`config.mk`:
```
export PLATFORM = ihp-sg13g2
export DESIGN_NAME = serial_sub
export DESIGN_NICKNAME = d
export VERILOG_FILES = /design/src/rtl/serial_sub.sv
export SDC_FILE = /design/constraint.sdc
export NUM_CORES = 1
export LEC_CHECK = 0
export BUFFER_PORTS_ARGS = -buffer_cell sg13g2_buf_4
export CAP_MARGIN = 20
export CORE_ASPECT_RATIO = 1.2
export CORE_MARGIN = 22
export CORE_UTILIZATION = 61
export CTS_BUF_LIST = sg13g2_buf_4 sg13g2_buf_8
export DETAILED_ROUTE_END_ITERATION = 8
export PLACE_DENSITY = 0.89
export SKIP_CTS_REPAIR_TIMING = 1
export SLEW_MARGIN = 15
export SYNTH_ARGS = -nofsm -noshare
export SYNTH_HDL_FRONTEND = slang
export SYNTH_SLANG_ARGS = --single-unit
```
`constraint.sdc`:
```
create_clock -name clk -period 2.45 [get_ports clk]
set_input_delay 0.1225 -clock clk [delete_from_list [all_inputs] [get_ports clk]]
set_output_delay 0.1225 -clock clk [all_outputs]
set_load 0.005 [all_outputs]
```
`src/rtl/serial_sub.sv`:
```
// Bit-serial unsigned subtractor: one full-subtractor cell, LSB first, W clocks per operation.
// Build option: define SERIAL_SUB_SAT_EN to clamp the result to zero when the final borrow is set.
module serial_sub #(
  parameter int W = 8
) (
  input  logic         clk,
  input  logic         rst_n,
  input  logic         start,
  input  logic [W-1:0] a,
  input  logic [W-1:0] b,
  output logic         ready,
  output logic         busy,
  output logic         done,
  output logic [W-1:0] diff,
  output logic         bout
);

  localparam int CW = $clog2(W) + 1;

  typedef enum logic [1:0] {IDLE, RUN, DONE} state_t;

  state_t         state_reg;
  logic [W-1:0]   a_sh_reg;
  logic [W-1:0]   b_sh_reg;
  logic [W-1:0]   res_reg;
  logic [CW-1:0]  cnt_reg;
  logic           borrow_reg;

  logic           x, y, d, borrow_next, last_bit;
  logic [W-1:0]   res_next;

  // Full-subtractor cell on the current LSBs and the carried borrow.
  assign x           = a_sh_reg[0];
  assign y           = b_sh_reg[0];
  assign d           = x ^ y ^ borrow_reg;
  assign borrow_next = (~x & y) | (~(x ^ y) & borrow_reg);
  assign res_next    = {d, res_reg[W-1:1]};
  assign last_bit    = (cnt_reg == CW'(W - 1));

  always_ff @(posedge clk or negedge rst_n) begin
    if (!rst_n) begin
      state_reg  <= IDLE;
      a_sh_reg   <= '0;
      b_sh_reg   <= '0;
      res_reg    <= '0;
      cnt_reg    <= '0;
      borrow_reg <= 1'b0;
      ready      <= 1'b1;
      busy       <= 1'b0;
      done       <= 1'b0;
      diff       <= '0;
      bout       <= 1'b0;
    end else begin
      case (state_reg)
        IDLE, DONE: begin
          done <= 1'b0;
          if (start) begin
            a_sh_reg   <= a;
            b_sh_reg   <= b;
            res_reg    <= '0;
            cnt_reg    <= '0;
            borrow_reg <= 1'b0;
            state_reg  <= RUN;
            ready      <= 1'b0;
            busy       <= 1'b1;
          end else begin
            state_reg  <= IDLE;
            ready      <= 1'b1;
            busy       <= 1'b0;
          end
        end
        RUN: begin
          a_sh_reg   <= a_sh_reg >> 1;
          b_sh_reg   <= b_sh_reg >> 1;
          res_reg    <= res_next;
          borrow_reg <= borrow_next;
          cnt_reg    <= cnt_reg + 1'b1;
          if (last_bit) begin
            state_reg <= DONE;
            busy      <= 1'b0;
            ready     <= 1'b1;
            done      <= 1'b1;
            bout      <= borrow_next;
`ifdef SERIAL_SUB_SAT_EN
            diff      <= borrow_next ? '0 : res_next;
`else
            diff      <= res_next;
`endif
          end
        end
        default: begin
          state_reg <= IDLE;
          ready     <= 1'b1;
          busy      <= 1'b0;
          done      <= 1'b0;
        end
      endcase
    end
  end

endmodule
```
`ihp-sg13g2_excerpts/config.mk`:
```
# From ihp-sg13g2/config.mk (excerpt)
# A value set with ?= is a default, which the design's own settings replace.
export DONT_USE_CELLS += \
sg13g2_lgcp_1 \
sg13g2_sighold \
sg13g2_slgcp_1 \
sg13g2_dfrbp_2
export IO_PLACER_V ?= Metal2
export IO_PLACER_H ?= Metal3
export MIN_ROUTING_LAYER    ?= Metal2
export MAX_ROUTING_LAYER    ?= Metal5
```
`ihp-sg13g2_excerpts/tech.lef`:
```
# From ihp-sg13g2/lef/sg13g2_tech.lef (excerpt)
LAYER Metal2
  TYPE ROUTING ;
  DIRECTION VERTICAL ;
  PITCH 0.48 ;
  WIDTH 0.20 ;
END Metal2
LAYER Metal3
  TYPE ROUTING ;
  DIRECTION HORIZONTAL ;
  PITCH 0.42 ;
  WIDTH 0.20 ;
END Metal3
LAYER Metal4
  TYPE ROUTING ;
  DIRECTION VERTICAL ;
  PITCH 0.48 ;
  WIDTH 0.20 ;
END Metal4
LAYER Metal5
  TYPE ROUTING ;
  DIRECTION HORIZONTAL ;
  PITCH 0.42 ;
  WIDTH 0.20 ;
END Metal5
# From ihp-sg13g2/lef/sg13g2_stdcell.lef (excerpt)
SITE CoreSite
  CLASS CORE ;
  SIZE 0.48 BY 3.78 ;
END CoreSite
```
`ihp-sg13g2_excerpts/setRC.tcl`:
```
# From ihp-sg13g2/setRC.tcl (excerpt)
# kohm/um and pF/um, for estimates until the routed wires are extracted.
set_layer_rc -layer Metal2 -resistance 2.53519E-03 -capacitance 1.69121E-04
set_layer_rc -layer Metal3 -resistance 1.54329E-03 -capacitance 1.82832E-04
set_layer_rc -layer Metal4 -resistance 6.31424E-04 -capacitance 1.66454E-04
set_layer_rc -layer Metal5 -resistance 6.84051E-04 -capacitance 8.57431E-05
set_wire_rc -signal -resistance 2.07259E-03 -capacitance 1.73072E-04
set_wire_rc -clock -resistance 2.48603E-03 -capacitance 1.44812E-04
```
`ihp-sg13g2_excerpts/cells.lib`:
```
/* Excerpt of the cell library that the flow read, with its values unchanged. Cells: for some kinds
   of gate, the type with the most total area after synthesis of run 1. It also covers part of the
   worst setup path after layout of run 1. Some of that path's arcs have their delay table, with
   only the index points near the path's slews and loads. Further tables are examples, with their
   first few index points only. Other cells, attributes and tables are omitted. */
/* ihp-sg13g2/lib/sg13g2_stdcell_typ_1p20V_25C.lib */
library (sg13g2_stdcell_typ_1p20V_25C) {
  delay_model : table_lookup;
  capacitive_load_unit (1,pf);
  leakage_power_unit : "1pW";
  time_unit : "1ns";
  voltage_unit : "1V";
  nom_temperature : 25;
  nom_voltage : 1.2;
  operating_conditions (sg13g2_stdcell_typ_1p20V_25C) {
    process : 1;
    temperature : 25;
    voltage : 1.2;
  }
  power_lut_template (POWER_7x7ds1) {
    variable_1 : input_transition_time;
    variable_2 : total_output_net_capacitance;
  }
  lu_table_template (TIMING_DELAY_7x7ds1) {
    variable_1 : input_net_transition;
    variable_2 : total_output_net_capacitance;
  }
  power_lut_template (passive_POWER_7x1ds1) {
    variable_1 : input_transition_time;
  }
  cell (sg13g2_buf_1) {
    area : 7.2576;
    pin (X) {
      direction : "output";
      function : "A";
      max_capacitance : 0.3;
      timing () {
        related_pin : "A";
        timing_sense : positive_unate;
        timing_type : combinational;
        cell_rise (TIMING_DELAY_7x7ds1) {
          index_1 ("0.0186, 0.0966, 0.174, 0.3294, 0.6408");
          index_2 ("0.0234, 0.039, 0.0648, 0.108");
          values ( \
            "0.115315, 0.158891, 0.230819, 0.350969", \
            "0.149228, 0.192875, 0.26469, 0.385024", \
            "0.170779, 0.214343, 0.286279, 0.406452", \
            "0.202704, 0.246186, 0.317797, 0.437829", \
            "0.249008, 0.292117, 0.363637, 0.483223" \
          );
        }
      }
    }
    pin (A) {
      direction : "input";
      capacitance : 0.00226339;
    }
  }
  cell (sg13g2_dfrbpq_1) {
    area : 48.9888;
    cell_leakage_power : 510.516;
    pin (Q) {
      direction : "output";
      function : "IQ";
      max_capacitance : 0.3;
      timing () {
        related_pin : "CLK";
        timing_sense : non_unate;
        timing_type : rising_edge;
        cell_rise (TIMING_DELAY_7x7ds1) {
          index_1 ("0.0186, 0.0966, 0.174");
          index_2 ("0.001, 0.0234");
          values ( \
            "0.156312, 0.221556", \
            "0.193883, 0.259702", \
            "0.219552, 0.28525" \
          );
        }
      }
    }
    pin (CLK) {
      direction : "input";
      capacitance : 0.00276968;
      internal_power () {
        rise_power (passive_POWER_7x1ds1) {
          index_1 ("0.0186, 0.0966");
          values ( \
            "0.0110468, 0.0106605" \
          );
        }
      }
    }
    pin (D) {
      direction : "input";
      capacitance : 0.00141962;
    }
    pin (RESET_B) {
      direction : "input";
      capacitance : 0.00508666;
    }
    ff (IQ,IQN) {
      clear : "RESET_B'";
      clocked_on : "CLK";
      next_state : "D";
    }
  }
  cell (sg13g2_mux2_1) {
    area : 18.144;
    cell_leakage_power : 246.339;
    pin (X) {
      direction : "output";
      function : "(!S*A0)+(S*A1)";
      max_capacitance : 0.3;
      internal_power () {
        related_pin : "S";
        rise_power (POWER_7x7ds1) {
          index_1 ("0.0186, 0.0966, 0.174");
          index_2 ("0.001, 0.0234");
          values ( \
            "0.00907677, 0.00945737", \
            "0.00898543, 0.00934673", \
            "0.00895423, 0.00924473" \
          );
        }
      }
    }
    pin (A0) {
      direction : "input";
      capacitance : 0.00278055;
    }
    pin (A1) {
      direction : "input";
      capacitance : 0.00288461;
    }
    pin (S) {
      direction : "input";
      capacitance : 0.00505031;
    }
  }
  cell (sg13g2_nand2_1) {
    area : 7.2576;
    pin (Y) {
      direction : "output";
      function : "!(A*B)";
      max_capacitance : 0.3;
      timing () {
        related_pin : "B";
        timing_sense : negative_unate;
        timing_type : combinational;
        cell_fall (TIMING_DELAY_7x7ds1) {
          index_1 ("0.0966, 0.174");
          index_2 ("0.001, 0.0234, 0.039");
          values ( \
            "0.0596944, 0.16506, 0.229528", \
            "0.0739712, 0.196359, 0.264002" \
          );
        }
      }
    }
    pin (A) {
      direction : "input";
      capacitance : 0.00288593;
    }
    pin (B) {
      direction : "input";
      capacitance : 0.00297812;
    }
  }
  cell (sg13g2_o21ai_1) {
    area : 9.072;
    cell_leakage_power : 126.64;
    pin (Y) {
      direction : "output";
      function : "!((A1+A2)*B1)";
      max_capacitance : 0.3;
      timing () {
        related_pin : "A2";
        timing_sense : negative_unate;
        timing_type : combinational;
        cell_rise (TIMING_DELAY_7x7ds1) {
          index_1 ("0.0186, 0.0966, 0.174");
          index_2 ("0.001, 0.0234");
          values ( \
            "0.0584838, 0.216364", \
            "0.0878974, 0.251992", \
            "0.108542, 0.286795" \
          );
        }
      }
    }
    pin (A1) {
      direction : "input";
      capacitance : 0.00337155;
    }
    pin (A2) {
      direction : "input";
      capacitance : 0.0033406;
    }
    pin (B1) {
      direction : "input";
      capacitance : 0.00320963;
    }
  }
}
```
After elaboration in Yosys (flattened, before gate mapping). Cells that the tools add are included.

$add $sub $neg: 1. Eq/ne operators: 5. Muxes and demuxes: 20. Bitwise logic cells: 7. Reduce and logical (&&, ||, !) cells: 5.

Operator list (number): $pmux W8 S2 (3); $mux W8 (3); $pmux W4 S2 (1); $mux W1 (7); $pmux W1 S2 (3); $add A4 B1 Y4 const B (1); $eq A4 B3 Y1 const B (1); $mux W4 (1); $ne A2 B2 Y1 const B (2); $pmux W2 S2 (1); $reduce_and A2 Y1 (2); $and A1 B1 Y1 (2); $eq A2 B1 Y1 const B (1); $eq A2 B2 Y1 const B (1); $logic_not A2 Y1 (1); $mux W2 (1); $not A1 Y1 (2); $reduce_bool A2 Y1 (1); $reduce_or A2 Y1 (1); $xor A1 B1 Y1 (2); $or A1 B1 Y1 (1).

Register bits: 43. Bits of input ports: 19. Output and inout port bits: 12. Word-level logic and storage cells: 49.

Logic depth before layout (Yosys ltp). Gate-level depths: netlist of run 1.

Depth after elaboration: 5. Gate-level depth with buffers: 5. Depth with buffers taken out: 3.

Least setup slack after synthesis of run 1. OpenSTA, ideal clock, no wires.

Kind: reg-to-reg. Start: reg cnt_reg[0]. End: reg bout. Library setup time: 0.122 ns. Arrival: 0.741 ns. Data required time: 2.328 ns. Slack: 1.587 ns. Cell stages (with the launch flop): 5. Buffers on the path: 1. Period minus slack after synthesis: 0.863 ns. Path through: dfrbpq_1 > nand3_1 > nor3_2 > buf_8 > mux2_1.

Longest elaborated chain between the ends: 2.

Ends and longest elaborated chain: from (decl) (line 26) `logic [CW-1:0] cnt_reg;`; from (signal assigned) (line 77) `cnt_reg <= cnt_reg + 1'b1;`; $eq A4 B3 Y1 (line 38) `assign last_bit = (cnt_reg == CW'(W - 1));`; $reduce_and A2 Y1 (no source line); to (signal assigned) (line 83) `bout <= borrow_next;`; to (decl) (line 15) `output logic bout`.

No other way between the ends. A chain may end at the register's enable or synchronous reset.

The excerpt's cells in the synthesized netlist of run 1.
Instances and area: dfrbpq_1 (number 40, area 1959.6 µm²); mux2_1 (number 36, area 653.2 µm²); o21ai_1 (number 13, area 117.9 µm²); nand2_1 (number 9, area 65.3 µm²); other types (18) (number 38, area 428.2 µm²); all cells (number 136, area 3224.2 µm²).

Cell delays on the worst setup path of the routed design of run 1. Loads are pin plus wire capacitance. Wire resistance can move a delay away from a plain table lookup.

Kind: reg-to-reg. Launch clock arrival: 0.2150 ns.

Arc by arc: dfrbpq_1 (arc CLK to Q, edge in and out rise to rise, input wire delay 0.0000 ns, input slew 0.0389 ns, fanout 3, load capacitance 0.0178 pF, cell delay 0.2149 ns); nand2b_1 (arc A_N to Y, edge in and out rise to rise, input wire delay 0.0000 ns, input slew 0.0798 ns, fanout 2, load capacitance 0.0125 pF, cell delay 0.1121 ns); buf_1 (arc A to X, edge in and out rise to rise, input wire delay 0.0001 ns, input slew 0.0719 ns, fanout 8, load capacitance 0.0463 pF, cell delay 0.2017 ns); buf_1 (arc A to X, edge in and out rise to rise, input wire delay 0.0013 ns, input slew 0.1934 ns, fanout 8, load capacitance 0.0343 pF, cell delay 0.2050 ns); buf_1 (arc A to X, edge in and out rise to rise, input wire delay 0.0003 ns, input slew 0.1457 ns, fanout 8, load capacitance 0.0332 pF, cell delay 0.1899 ns); nand2_1 (arc B to Y, edge in and out rise to fall, input wire delay 0.0003 ns, input slew 0.1412 ns, fanout 5, load capacitance 0.0263 pF, cell delay 0.1951 ns); o21ai_1 (arc A2 to Y, edge in and out fall to rise, input wire delay 0.0005 ns, input slew 0.1636 ns, fanout 1, load capacitance 0.0044 pF, cell delay 0.1325 ns).

Arrival: 1.4687 ns. Data required time: 2.5305 ns. Slack: 1.0618 ns.

==> results of run 1 <==
cell type report:
| cell class | count | area, µm² | area share |
|---|---|---|---|
| sequential | 40 | 1960 | 0.5158 |
| timing repair buffer | 43 | 529.8 | 0.1394 |
| clock buffer | 9 | 130.6 | 0.03438 |
| inverter | 6 | 32.66 | 0.008596 |
| multi-input combinational | 84 | 1147 | 0.3018 |
power breakdown:
group	internal, µW	switching (µW)
registers	1270	113
clock network	134	132
logic	400	262
total	1810	507
worst max-delay path by stage:
| stage | from | cells after the start | slack, ns | endpoint |
|---|---|---|---|---|
| after floorplan | cnt_reg[0] | 4 | 1.59 | bout |
| final | done | 6 | 1.06 | res_reg[6] |
| after global routing | done | 6 | 0.99 | res_reg[6] |
| after global placement | done | 6 | 1.18 | res_reg[2] |
| after CTS | done | 6 | 1.09 | res_reg[6] |
| after detailed placement | done | 6 | 1.11 | res_reg[6] |
tightest hold or removal path: stages:
cell and delay, ns:
buf_4 0.06, nand2_1 0.03, o21ai_1 0.04
cells by family after synthesis:
family                 Yosys count  synth area share
buffers and inverters           12           0.03658
multiplexers                    38            0.2150
flip-flops                      40            0.6078
AND/OR/NAND/NOR                 25           0.07485
AO/OA/AOI/OAI                   19           0.05684
XOR/XNOR                         2          0.009004
per-layer routing:
layer   global-route usage  share of wire
Metal2              0.1500           0.57
Metal3             0.08100           0.42
Metal4                   0          0.012
Metal5                   0              0
Yosys cell counts (all sizes together):
cell / n / area, µm²
nand2b: 2 / 23.59
mux2: 38 / 693.1
or2: 1 / 10.89
and3: 2 / 25.40
dfrbpq: 40 / 1960
a21o: 3 / 38.10
nand3: 5 / 45.36
xnor2: 2 / 29.03
and2: 1 / 9.072
buf: 6 / 85.28
nor2: 1 / 7.258
nor3: 1 / 16.33
or3: 1 / 12.70
nand2: 9 / 65.32
a21oi: 3 / 27.22
nor2b: 2 / 25.40
o21ai: 13 / 117.9
inv: 6 / 32.66
per-stage QoR:
step | hold WS, ns | setup slack, ns | instance area [µm²] | total power [µW] | cells
global route | 0.04799 | 0.9929 | 3799 | 2426 | 182
CTS | 0.05840 | 1.091 | 3799 | 2335 | 182
floorplan | 0.2181 | 1.587 | 3224 | 1834 | 136
global placement | 0.2867 | 1.184 | 3669 | 2026 | 173
detailed placement | 0.2849 | 1.106 | 3669 | 2063 | 173
finish | 0.06614 | 1.062 | 3799 | 2315 | 182
==> results_dict.tcl, run 1 <==
set metrics [dict create \
    status "complete, no violations" \
    rows 20 \
    drv_slew 0 \
    antenna_found_initial 0 \
    gp_congestion 0.4991 \
    synth_cell_types 22 \
    cts_buffers 9 \
    critPathMaxFanout 8 \
    n_tap_cell 0 \
    crit_required_ns 2.53 \
    hp-class "primary input to register" \
    synth_area_um2 3224 \
    max_stage_delay_ns 0.21 \
    syn_inst 136 \
    final_core_util 0.7587 \
    dr.pass1.iters 4 \
    fmax_mhz 720.3 \
    cts_tree "done" \
    period_share 0.5666 \
    start_kind "register" \
    hpwl_mm 4.088 \
    clk_latency_ns 0.22 \
    critPathSlowestCell "dfrbpq_1" \
    final_cell_mix "40 x dfrbpq_1, 39 x buf_4, 36 x mux2_1" \
    yosysSeqAreaShare 0.6078 \
    reg2reg_from "done" \
    core-area_um2 5008 \
    maxCapViolCount 0 \
    clock-sinks 40 \
    grt_pass1_vias 1227 \
    slew_headroom 0.9095 \
    synth_fp_nets 155 \
    drt_iter0_drc 65 \
    grt_start_max_net_pins 9 \
    die-area_um2 13650 \
    r2r_cells 6 \
    pwr_density_cell_nw_per_um2 609.2 \
    worstPathCellList "nand2b_1 > buf_1 > buf_1 > buf_1 > nand2_1 > o21ai_1" \
    dieWidth_um 110.4 \
    critPathTopFamily "buffers and inverters" \
    hp-start "a[7]" \
    rsz0062_at_grt "no" \
    overflow 0 \
    crit_buf_inv 3 \
    syn_area_per_cell_um2 23.71 \
    rr_endpoint "res_reg[6]" \
    critPathCaptureType "register" \
    grt_pass1_wl_mm 8.143 \
    synth_seq_cells 40 \
    path_class "register to register" \
    leakage_uw 0.1056 \
    min_to "a_sh_reg[7]" \
    io_pins 31 \
    drc 0 \
    htree_num_levels 3 \
    fin_crit_ns 1.388 \
    area_growth_pct 17.84 \
    fillers 196 \
    ir_drop_v 0.004909 \
    worstPathArrival_ns 1.47 \
    cts_root_buffer "buf_4" \
    setup_viol 0 \
    fin_tns_setup_ns 0 \
    wl_per_cell_um 28.43 \
    port_buffers 30 \
    final_common_cell "dfrbpq_1" \
    worst_pin_slew_ns 0.2269 \
    wl_metal4_um 63 \
    finalClockSkew_ns 0.001818 \
    postRouteAntennaNets 0 \
    crit_top_cell "buf_1" \
    diodes 0 \
    cts_max_path_buffers 2 \
    drive_gt1_frac 0.2527 \
    die_y_um 123.6 \
    vias 1144 \
    hold_viol 0 \
    r2r_setup_slack_ns 1.06 \
    drv_fanout 0 \
    path_clk_slew_ns 0.04 \
    yosysWarnings 1 \
    layout.nets 203 \
    track_usage 0.05557 \
    initial_utilization 0.6438 \
    wl_mm 5.174 \
    avgViaCountPerCell 6.286 \
    whs_path_depth 3 \
    routed-wl-metal3_mm 2.149 \
    metal2_length_mm 2.960 \
]
No activity file was read; power rests on OpenSTA's default activity.
==> run 2: changes to the inputs <==
CORE_UTILIZATION = 57   (was 61)
PLACE_DENSITY = 0.84   (was 0.89)
clock period = 1.4 ns   (was 2.45 ns; I/O delays follow)
==> run 2 against run 1 <==
  * Clock skew increased by 0.0016 ns
  * Critical endpoint is now diff[7]
  * Critical path depth decreased by 2
  * Via count decreased by 1.9%
  * Largest power group unchanged
  * Highest routed layer unchanged
  * Flip-flop and latch count unchanged
==> results_dict.tcl, run 2 (synthesized netlist as in run 1, its figures left out) <==
set metrics [dict create \
    status "complete, no violations" \
    startpoint "state_reg[0]" \
    p_comb_frac 0.283 \
    track_usage 0.05263 \
    worstPathArrival_ns 1.14 \
    wl_metal4_um 14 \
    layout.nets 205 \
    diodes 0 \
    critPathTopFamily "simple AND/OR/NAND/NOR gates" \
    slew_headroom 0.9056 \
    final_cell_mix "40 x dfrbpq_1, 39 x buf_4, 36 x mux2_1" \
    n_tap_cell 0 \
    vias 1122 \
    gr-usage-metal3 0.07501 \
    die_y_um 126.4 \
    rows 21 \
    dr.pass1.iters 4 \
    cts_tree "done" \
    setup_viol 0 \
    fin_area_um2 3828 \
    final_common_cell "dfrbpq_1" \
    start_kind "register" \
    fin_crit_ns 1.032 \
    max_stage_delay_ns 0.23 \
    gp_congestion 0.4794 \
    swShare 0.2157 \
    io_pins 31 \
    worstPathCellList "nand2b_1 > nor3_2 > buf_1 > mux2_1" \
    grt_pass1_vias 1235 \
    path_clk_slew_ns 0.04 \
    maxCapViolCount 0 \
    drc 0 \
    hold_viol 0 \
    worst_hold_slack_ns 0.008281 \
    core-area_um2 5411 \
    hpwl_mm 3.820 \
    hp-start "b[7]" \
    overflow 0 \
    grt_most_used_layer "Metal2" \
    grt_util_metal2 0.1443 \
    rsz0062_at_grt "no" \
    power.total_uw 4040 \
    postRouteAntennaNets 0 \
    leakage_uw 0.1257 \
    fmax_mhz 969.3 \
    wl_mm 4.875 \
    port_buffers 30 \
    htree_num_levels 3 \
    drv_fanout 0 \
    grt_pass1_wl_mm 7.920 \
    critPathMaxFanout 7 \
    p_int_uw 3168 \
    die-area_um2 14240 \
    ir_drop_v 0.005460 \
    finalClockSkew_ns 0.003385 \
    crit_buf_inv 1 \
    hp-class "primary input to register" \
    worst_pin_slew_ns 0.2367 \
    clockPowerShare 0.117 \
    grt_start_max_net_pins 9 \
    cts_max_path_buffers 2 \
    clock-sinks 40 \
    metal4_usage 0 \
    cts_root_buffer "buf_4" \
    critPathSlowestCell "dfrbpq_1" \
    avgViaCountPerCell 6.098 \
    antenna_found_initial 0 \
    routed-wl-metal3_mm 2.085 \
    initial_utilization 0.5959 \
    area_growth_pct 18.74 \
    cts_buffers 9 \
    p_seq_frac 0.599 \
    drt_iter0_drc 35 \
    drive_gt1_frac 0.2663 \
    metal2_length_mm 2.775 \
    crit_required_ns 1.51 \
    p_sw_uw 871.5 \
    path_class "register to register" \
    dieWidth_um 112.7 \
    clk_latency_ns 0.22 \
    critPathCaptureType "register" \
    fin_tns_setup_ns 0 \
    pwr_density_cell_nw_per_um2 1055 \
    dpl_cell_area_um2 3681 \
    period_share 0.7369 \
    reg2reg_from "state_reg[0]" \
    wl_per_cell_um 26.49 \
    drv_slew 0 \
]
run 2: power groups by stage:
stage	logic, µW	registers, µW	clock network [µW]
4_1_cts	1160	2430	480
2_1_floorplan	826	2380	0
5_1_grt	1260	2460	523
6_report	1140	2420	474
3_3_place_gp	1130	2420	0
3_5_place_dp	1150	2440	0
run 2: area by class of cell:
type | instances | area [µm²]
clock buffer | 9 | 130.6
fill | 239 | 1582
inverter | 6 | 32.66
multi-input combinational | 84 | 1147
sequential | 40 | 1960
timing repair buffer | 45 | 558.8
run 2: path summary, 6_finish.rpt:
| kind | slack, ns | cells past startpoint | to |
|---|---|---|---|
| worst max-delay path | 0.37 | 4 | diff[7] |
| worst min-delay path | 0.008 | 3 | b_sh_reg[7] |
| worst max register to register | 0.37 | 4 | diff[7] |
| worst min register to register | 0.30 | 2 | b_sh_reg[7] |
| max in group asynchronous | 0.88 | 3 | borrow_reg |
| min in group asynchronous | 0.06 | 1 | diff[2] |
run 2: worst reg2reg max path, stage by stage, from the launching register on:
cell	delay [ns]
dfrbpq_1	0.23
nand2b_1	0.16
nor3_2	0.12
buf_1	0.20
mux2_1	0.20
run 2: metrics by stage:
stage                     instances  setup WS, ns  utilization
after floorplan                 136        0.5368            -
after global placement          174        0.4069       0.6804
after detailed placement        174        0.3758       0.6804
after CTS                       183        0.3649       0.7046
after global routing            184        0.2935       0.7076
final                           184        0.3684       0.7076
run 2: routing by layer:
layer   vias up  share of wire
Metal3        7           0.43
Metal4        0         0.0029
Metal1      605              -
Metal2      510           0.57
Metal5        -              0
